## src/rtl/mole_pkg.sv

```systemverilog
// Shared types and helpers for the mole generator: FSM states, LFSR constants
// and the position-folding logic that maps LFSR bits onto the five moles.
package mole_pkg;

    typedef enum logic [1:0] {
        ST_IDLE = 2'd0,
        ST_GAP  = 2'd1,
        ST_SHOW = 2'd2,
        ST_DONE = 2'd3
    } state_t;

    localparam int          NUM_MOLES         = 5;
    // Fibonacci taps 16,14,13,11 expressed as bit positions 15,13,12,10
    localparam logic [15:0] LFSR_TAPS         = 16'hB400;
    localparam logic [15:0] LFSR_DEFAULT_SEED = 16'hACE1;

    function automatic logic [2:0] fold_idx(input logic [2:0] raw);
        logic [2:0] f;
        if (raw > 3'd4) begin
            f = raw - 3'd3;
        end else begin
            f = raw;
        end
        return f;
    endfunction

    // Bumps the folded index so the same mole never lights twice in a row
    function automatic logic [2:0] next_idx(input logic [2:0] raw, input logic [2:0] prev);
        logic [2:0] f;
        logic [2:0] n;
        f = fold_idx(raw);
        if (f == prev) begin
            if (f == 3'(NUM_MOLES - 1)) begin
                n = 3'd0;
            end else begin
                n = f + 3'd1;
            end
        end else begin
            n = f;
        end
        return n;
    endfunction

endpackage

```

## src/rtl/lfsr16.sv

```systemverilog
// Free-running 16-bit Fibonacci LFSR; a zero seed is swapped for the default
// so the register can never lock up in the all-zero state.
module lfsr16
    import mole_pkg::*;
#(
    parameter logic [15:0] SEED = LFSR_DEFAULT_SEED
) (
    input  logic        clk,
    input  logic        reset_n,
    output logic [15:0] q
);

    localparam logic [15:0] SEED_EFF = (SEED == 16'h0000) ? LFSR_DEFAULT_SEED : SEED;

    logic fb_s;

    // Feedback bit is the XOR of the tapped stages
    always_comb begin
        fb_s = ^(q & LFSR_TAPS);
    end

    // Shift register, advancing every clock once out of reset
    always_ff @(posedge clk or negedge reset_n) begin
        if (!reset_n) begin
            q <= SEED_EFF;
        end else begin
            q <= {q[14:0], fb_s};
        end
    end

endmodule

```

## src/rtl/mole_generator.sv

```systemverilog
// Round sequencer for the mole-match game: dark gap, lit mole, then close the
// round on a comparator hit or a timeout, ending the game after ROUNDS rounds.
module mole_generator
    import mole_pkg::*;
#(
    parameter int          UP_CYCLES  = 50_000_000,
    parameter int          GAP_CYCLES = 12_500_000,
    parameter int          ROUNDS     = 20,
    parameter logic [15:0] LFSR_SEED  = 16'hACE1
) (
    input  logic       clk,
    input  logic       reset_n,
    input  logic       start,
    input  logic       hit,
    output logic [4:0] mole,
    output logic       mole_valid,
    output logic       hit_pulse,
    output logic       miss_pulse,
    output logic [7:0] round_cnt,
    output logic       game_over
);

    localparam int TMAX = (UP_CYCLES > GAP_CYCLES) ? UP_CYCLES : GAP_CYCLES;
    localparam int TW   = (TMAX > 1) ? $clog2(TMAX) : 1;

    localparam logic [TW-1:0] GAP_LOAD = TW'(GAP_CYCLES - 1);
    localparam logic [TW-1:0] UP_LOAD  = TW'(UP_CYCLES - 1);
    localparam logic [TW-1:0] T_ONE    = TW'(1);
    localparam logic [TW-1:0] T_ZERO   = TW'(0);
    localparam logic [7:0]    ROUNDS_C = 8'(ROUNDS);

    state_t          state_r;
    logic [TW-1:0]   timer_r;
    logic [2:0]      prev_idx_r;
    logic [15:0]     lfsr_s;
    logic [2:0]      idx_s;
    logic [7:0]      next_cnt_s;
    logic            last_s;
    logic            timer_zero_s;
    logic            unused_lfsr_s;

    lfsr16 #(.SEED(LFSR_SEED)) u_lfsr (
        .clk     (clk),
        .reset_n (reset_n),
        .q       (lfsr_s)
    );

    // Only the low three LFSR bits choose the position
    assign unused_lfsr_s = ^lfsr_s[15:3];

    // Next position, round count and end-of-game detection
    always_comb begin
        idx_s        = next_idx(lfsr_s[2:0], prev_idx_r);
        next_cnt_s   = round_cnt + 8'd1;
        last_s       = (next_cnt_s == ROUNDS_C);
        timer_zero_s = (timer_r == T_ZERO);
    end

    // Game FSM with all outputs registered
    always_ff @(posedge clk or negedge reset_n) begin
        if (!reset_n) begin
            state_r    <= ST_IDLE;
            timer_r    <= T_ZERO;
            prev_idx_r <= 3'd0;
            mole       <= 5'd0;
            mole_valid <= 1'b0;
            hit_pulse  <= 1'b0;
            miss_pulse <= 1'b0;
            round_cnt  <= 8'd0;
            game_over  <= 1'b0;
        end else begin
            hit_pulse  <= 1'b0;
            miss_pulse <= 1'b0;
            case (state_r)
                ST_IDLE, ST_DONE: begin
                    if (start) begin
                        state_r   <= ST_GAP;
                        timer_r   <= GAP_LOAD;
                        round_cnt <= 8'd0;
                        game_over <= 1'b0;
                    end
                end
                ST_GAP: begin
                    if (timer_zero_s) begin
                        state_r    <= ST_SHOW;
                        timer_r    <= UP_LOAD;
                        mole       <= 5'b00001 << idx_s;
                        mole_valid <= 1'b1;
                        prev_idx_r <= idx_s;
                    end else begin
                        timer_r <= timer_r - T_ONE;
                    end
                end
                ST_SHOW: begin
                    // A hit on the final lit cycle still counts as a hit
                    if (hit || timer_zero_s) begin
                        hit_pulse  <= hit;
                        miss_pulse <= ~hit;
                        mole       <= 5'd0;
                        mole_valid <= 1'b0;
                        round_cnt  <= next_cnt_s;
                        if (last_s) begin
                            state_r   <= ST_DONE;
                            game_over <= 1'b1;
                        end else begin
                            state_r <= ST_GAP;
                            timer_r <= GAP_LOAD;
                        end
                    end else begin
                        timer_r <= timer_r - T_ONE;
                    end
                end
                default: begin
                    state_r <= ST_IDLE;
                end
            endcase
        end
    end

endmodule
```

## config.mk

```make
export PLATFORM = asap7
export DESIGN_NAME = mole_generator
export DESIGN_NICKNAME = d
export VERILOG_FILES = /design/src/rtl/mole_pkg.sv /design/src/rtl/lfsr16.sv /design/src/rtl/mole_generator.sv
export SDC_FILE = /design/constraint.sdc
export NUM_CORES = 1
export LEC_CHECK = 0
export BUFFER_PORTS_ARGS = -buffer_cell BUFx4_ASAP7_75t_R
export CAP_MARGIN = 20
export CORE_ASPECT_RATIO = 1.4
export CORE_MARGIN = 1
export CORE_UTILIZATION = 30
export CORNER = BC
export CTS_CLUSTER_DIAMETER = 50
export DETAILED_ROUTE_END_ITERATION = 10
export PLACE_DENSITY = 0.51
export SETUP_SLACK_MARGIN = 10.0
export SYNTH_ARGS = -nofsm -noshare
export SYNTH_HDL_FRONTEND = slang
export SYNTH_SLANG_ARGS = --single-unit
```

## constraint.sdc

```tcl
# times in ps, capacitances in fF
create_clock -name clk -period 290 [get_ports clk]
set_input_delay 14.5 -clock clk [delete_from_list [all_inputs] [get_ports clk]]
set_output_delay 14.5 -clock clk [all_outputs]
set_load 1 [all_outputs]
```

==> results of run 1 <==
-- cell type report --
cell class / count / area, um^2 / area share
Tap cell: 112 / 3.27 / 0.0552
Timing Repair Buffer: 24 / 2.33 / 0.0394
Multi-Input combinational cell: 212 / 22.1 / 0.373
Sequential cell: 64 / 24.3 / 0.410
Clock inverter: 4 / 0.321 / 0.00542
Tie cell: 64 / 2.80 / 0.0473
Clock buffer: 12 / 1.40 / 0.0236
Inverter: 62 / 2.71 / 0.0458
-- report_power, final --
part	total [W]	leakage (nW)	switching (W)	internal, W
combinational	0.0000186	24.1	0.0000160	0.00000255
sequential	0.000220	7.15	0	0.000220
clock	0.000252	1.34	0.000128	0.000124
total	0.000491	32.6	0.000144	0.000347
-- cell families (layout without fill, tap and decap cells) --
| group | count (synthesis) | after routing | share of synthesized area |
|---|---|---|---|
| DFF | 64 | 64 | 0.482 |
| xor gates and xnor gates | 4 | 4 | 0.0128 |
| and+or+nand+nor | 106 | 106 | 0.202 |
| other | 1 | 64 | 0.000870 |
| AOI/OAI and AO/OA | 102 | 102 | 0.225 |
| buffers and inverters | 74 | 102 | 0.0771 |
-- per-layer routing --
metal  up-vias  routed length, um  track usage
M7           -                  0            0
M1        1305                  -            -
M5           0                 25       0.0206
M4          26                 50       0.0172
M2        1954                378        0.118
M3         116                502        0.114
M6           0                  0            0
-- layout by cell type (no fill, tap or decap), types with 4 or more instances in the layout --
master / instances
AND2x2: 12
AND3x1: 25
AND4x1: 14
AO21x1: 36
AOI21x1: 9
AOI22x1: 4
BUFx2: 5
BUFx4: 29
DFFASRHQNx1: 64
INVx1: 62
NAND2x1: 23
NOR2x1: 6
OA211x2: 4
OA21x2: 15
OAI21x1: 16
OAI22x1: 4
OR3x1: 11
TIEHIx1: 64
-- path summary, 6_finish.rpt --
check	startpoint	slack, ps	cells after the start	end
setup / recovery	timer_r[10]	32	6	timer_r[9]
hold / removal	reset_n	-1	2	u_lfsr.q[12]
setup reg to reg	timer_r[10]	32	6	timer_r[9]
hold reg to reg	u_lfsr.q[14]	31	1	u_lfsr.q[15]
max in group asynchronous	reset_n	231	2	u_lfsr.q[5]
min in group clk	hit	9	4	hit_pulse
-- worst register-to-register path, stage delays in order, from the launching register on --
cell	delay, ps
DFFASRHQNx1	57
AND4x1	30
AND4x1	47
AO31x2	29
AOI21x1	40
OA21x2	32
OAI22x1	10
-- registers in the layout, summed over array words and instances, names as in the netlist --
signal      cells
game_over       1
hit_pulse       1
miss_pulse      1
mole            5
mole_valid      1
prev_idx_r      3
round_cnt       8
state_r         2
timer_r        26
u_lfsr.q       16
-- through the flow --
stage / cell area (um^2) / power [W] / hold slack (ps) / utilization / worst slack, ps
detailed placement: 57.2 / 0.000244 / 31.5 / 0.347 / 34.6
CTS: 59.2 / 0.000497 / 2.08 / 0.359 / 33.0
finish: 59.2 / 0.000491 / -1.07 / 0.359 / 31.9
floorplan: 53.0 / 0.000235 / -11.3 / - / 61.7
global placement: 57.2 / 0.000244 / 31.2 / 0.347 / 39.8
global route: 59.2 / 0.000510 / 1.40 / 0.359 / 23.1
-- repair_timing --
action	4_1_cts	5_1_grt
endpoints found under the hold margin	58	0
hold buffers	4	0
setup endpoints to repair	0	0
setup buffers	0	0
==> results.sh, run 1 <==
export IMPL_io_pins=21
export IMPL_path_common_cell="AND4x1"
export IMPL_fill_cells=840
export IMPL_dp_cells=534
export IMPL_fin_hold_ws_ps=-1.07
export IMPL_layout_drive_gt1_share=0.206
export IMPL_grt_usage=0.0552
export IMPL_p_leak_nw=32.6
export IMPL_synth_cells=351
export IMPL_ys_types=39
export IMPL_grt_pass1_vias=3307
export IMPL_tns_ps=0
export IMPL_synthArstFlopShare=1.00
export IMPL_die_height_um=17.3
export IMPL_violations="hold timing"
export IMPL_wl_per_cell_um=1.73
export IMPL_drt_iter0_drc=55
export IMPL_via_count=3401
export IMPL_status="complete, but fails checks"
export IMPL_clock_sinks=64
export IMPL_ys_top_cells_by_area="DFFASRHQNx1, AO21x1, INVx1"
export IMPL_rows=56
export IMPL_final_nets=441
export IMPL_ys_seq_area_frac=0.482
export IMPL_cpMaxStageDelayCell="DFFASRHQNx1"
export IMPL_core_area_um2=165
export IMPL_crit_path_end_kind="flip-flop"
export IMPL_crit_path_cell_trace="AND4x1, AND4x1, AO31x2, AOI21x1, OA21x2, OAI22x1"
export IMPL_die_x_um=12.9
export IMPL_synth_seq_cells=64
export IMPL_synth_top_area_frac=0.482
export IMPL_critPathRequiredTime_ps=324
export IMPL_clk_pin_slew_worst_paths_ps=18
export IMPL_netlist_top_cells_count="DFFASRHQNx1, INVx1, AO21x1"
export IMPL_synth_area_per_cell_um2=0.143
export IMPL_post_dp_hpwl_um=669
export IMPL_cts_root_buf="BUFx4"
export IMPL_dr_pass1_iters=4
export IMPL_synth_top_cell_by_area="DFFASRHQNx1"
export IMPL_peakVddDrop_mv=3.83
export IMPL_worst_path_max_fanout=14
export IMPL_setup_viol=0
export IMPL_crit_buf_inv=0
export IMPL_synth_ff_type="DFFASRHQNx1"
export IMPL_antenna_cells=0
export IMPL_crit_family="compound AO/OA/AOI/OAI gates"
export IMPL_tightest_slew_ps=133
export IMPL_initial_core_util=0.305
export IMPL_overflow=0
export IMPL_final_cells=554
export IMPL_worstSetupPathType="reg -> reg"
export IMPL_power_density_nw_per_um2=8290
export IMPL_drcViolationCount=0
export IMPL_synth_area_um2=50.3
export IMPL_antenna_left=0
export IMPL_slew_violations=0
export IMPL_cts_resized=0
export IMPL_fin_crit_ps=258
export IMPL_htree_levels=3
export IMPL_critPathMaxStageDelay_ps=57
export IMPL_hp_class="in -> async"
export IMPL_die_area_um2=224
export IMPL_cap_violations=0
export IMPL_cp_start_kind="flip-flop"
export IMPL_routed_wl_um=957
export IMPL_rsz0062_at_grt="false"
export IMPL_clk_latency_ps=48
export IMPL_area_delta_synth_final_pct=17.7
export IMPL_slew_headroom=0.583
export IMPL_gp_congestion=0.504
export IMPL_fmax_ghz=3.87
export IMPL_grt_max_degree=65
export IMPL_numCtsBuffers=9
export IMPL_hold_viol=1
export IMPL_cts_buffer_depth=2
export IMPL_skew_ps=3.26
export IMPL_yosysMostFrequentCell="DFFASRHQNx1"
export IMPL_grt_pass1_wl_um=1580
export IMPL_cp_arrival_ps=293
export IMPL_min_period_over_period=0.890
export IMPL_viasPerCell=6.14
export IMPL_port_buffers=20
export IMPL_cts_tree="done"
export IMPL_synth_warnings=1
Power figures use the tool's default switching activity.
==> run 2: changes to the inputs <==
--- a/config.mk
+++ b/config.mk
@@ -14,6 +14,7 @@
 export CTS_CLUSTER_DIAMETER = 50
 export DETAILED_ROUTE_END_ITERATION = 10
 export PLACE_DENSITY = 0.51
+export REMOVE_ABC_BUFFERS = 1
 export SETUP_SLACK_MARGIN = 10.0
 export SYNTH_ARGS = -nofsm -noshare
 export SYNTH_HDL_FRONTEND = slang
==> run 2 against run 1 <==
The flow still finishes with violations (hold timing). Wire length shrank 2.0%. Clock skew rose by 0.072 ps. Register-to-register slack is essentially flat. Largest cell class unchanged. Design area about the same. Sequential power is essentially flat. First-iteration DRC count is 69% higher. Critical path depth stayed put. Sequential share of layout area about the same. Non-clock buffer count shrank 1. Global-route usage fell by 0.21 points. Final cell count decreased by 0.18%.
==> results.sh, run 2 (same netlist as run 1, synthesis figures left out) <==
export IMPL_status="complete, but fails checks"
export IMPL_violations="hold timing"
export IMPL_crit_path_end_kind="flip-flop"
export IMPL_wl_m2_um=364
export IMPL_antenna_left=0
export IMPL_dr_pass1_iters=2
export IMPL_cpMaxStageDelayCell="DFFASRHQNx1"
export IMPL_drt_iter0_drc=93
export IMPL_slew_violations=0
export IMPL_regMostFlops="timer_r"
export IMPL_p_leak_nw=32.7
export IMPL_cts_buffer_depth=2
export IMPL_final_nets=440
export IMPL_initial_core_util=0.305
export IMPL_power_density_nw_per_um2=8540
export IMPL_cts_root_buf="BUFx4"
export IMPL_io_pins=21
export IMPL_cts_setup_buffers=0
export IMPL_cts_tree="done"
export IMPL_worst_path_max_fanout=14
export IMPL_via_count=3379
export IMPL_numCtsBuffers=9
export IMPL_multi_input_area_um2=22.1
export IMPL_crit_path_cell_trace="AND4x1, AND4x1, AO31x2, AOI21x1, OA21x2, OAI22x1"
export IMPL_slew_headroom=0.569
export IMPL_m4_length_um=47
export IMPL_grt_pass1_vias=3205
export IMPL_cp_arrival_ps=290
export IMPL_overflow=0
export IMPL_die_x_um=12.9
export IMPL_die_height_um=17.3
export IMPL_rows=56
export IMPL_crit_buf_inv=0
export IMPL_hold_viol=7
export IMPL_die_area_um2=224
export IMPL_route_m3_wl_um=502
export IMPL_fin_area_um2=59.2
export IMPL_post_dp_hpwl_um=664
export IMPL_gp_congestion=0.517
export IMPL_routed_wl_um=938
export IMPL_placed_cell_area_um2=57.2
export IMPL_worstSetupPathType="reg -> reg"
export IMPL_grt_pass1_wl_um=1550
export IMPL_grt_max_degree=65
export IMPL_clock_sinks=64
export IMPL_critPathRequiredTime_ps=323
export IMPL_path_common_cell="AND4x1"
export IMPL_clk_latency_ps=47
export IMPL_hp_class="in -> async"
export IMPL_layout_common_cells="DFFASRHQNx1, TIEHIx1, INVx1"
export IMPL_area_delta_synth_final_pct=17.8
export IMPL_setup_viol=0
export IMPL_biggestRegsByFlops="timer_r (26), u_lfsr.q (16), round_cnt (8)"
export IMPL_seq_area_um2=24.3
export IMPL_port_buffers=20
export IMPL_viasPerCell=6.11
export IMPL_wl_per_cell_um=1.70
export IMPL_antenna_cells=0
export IMPL_rsz0062_at_grt="false"
export IMPL_cap_violations=0
export IMPL_fin_hold_ws_ps=-1.99
export IMPL_drcViolationCount=0
export IMPL_fin_crit_ps=257
export IMPL_critPathMaxStageDelay_ps=57
export IMPL_core_area_um2=165
export IMPL_cts_hold_buf=3
export IMPL_peakVddDrop_mv=3.20
export IMPL_min_period_over_period=0.887
export IMPL_largest_reg_flops=26
export IMPL_fmax_ghz=3.89
export IMPL_htree_levels=3
export IMPL_grt_usage=0.0531
export IMPL_layout_drive_gt1_share=0.204
export IMPL_cts_resized=0
export IMPL_tightest_slew_ps=138
export IMPL_clk_pin_slew_worst_paths_ps=17
export IMPL_tns_ps=0
export IMPL_crit_family="compound AO/OA/AOI/OAI gates"
export IMPL_cp_start_kind="flip-flop"
export IMPL_skew_ps=3.34
export IMPL_fill_cells=835
## run 2: cell count changes in the layout (fill, tap and decap cells not counted)
cell	before	now
INVx3	2	1
BUFx2	5	3
INVx5	0	2
BUFx12	1	2
BUFx8	1	0
## run 2: worst paths after layout
path,start,endpoint,slack [ps],cells past startpoint
min in group clk,start,state_r[0],3,4
max reg2reg,timer_r[10],timer_r[9],33,6
min,reset_n,round_cnt[4],-2,2
min reg2reg,u_lfsr.q[5],u_lfsr.q[6],30,1
max in group asynchronous,reset_n,u_lfsr.q[13],225,2
max,timer_r[10],timer_r[9],33,6
## run 2: power breakdown
group	total (W)	switching (W)	internal [W]	leakage, nW
Clock	0.000268	0.000136	0.000132	1.48
Sequential	0.000220	0	0.000220	7.15
Combinational	0.0000182	0.0000158	0.00000233	24.1
## run 2: layout make-up
type / count / area share
timing repair buffer: 23 / 0.0381
sequential: 64 / 0.410
tie: 64 / 0.0473
multi-input combinational: 212 / 0.373
inverter: 62 / 0.0458
tap: 112 / 0.0551
clock inverter: 5 / 0.00763
clock buffer: 11 / 0.0234
## run 2: layer usage
layer | track usage | vias up | part of all wire
M6 | 0 | 0 | 0
M4 | 0.0140 | 25 | 0.050
M2 | 0.116 | 1922 | 0.39
M7 | 0 | - | 0
M5 | 0.0166 | 0 | 0.025
M1 | - | 1303 | -
M3 | 0.112 | 129 | 0.54
## run 2: through the flow
stage	total power, W	hold slack, ps	util	setup WS (ps)	std cells
after global routing	0.000522	1.26	0.359	25.6	553
after detailed placement	0.000244	31.3	0.347	37.6	534
after global placement	0.000244	31.2	0.347	41.5	534
final	0.000506	-1.99	0.359	32.8	553
after CTS	0.000512	0.685	0.359	35.0	553
after floorplan	0.000235	-11.3	-	57.1	402
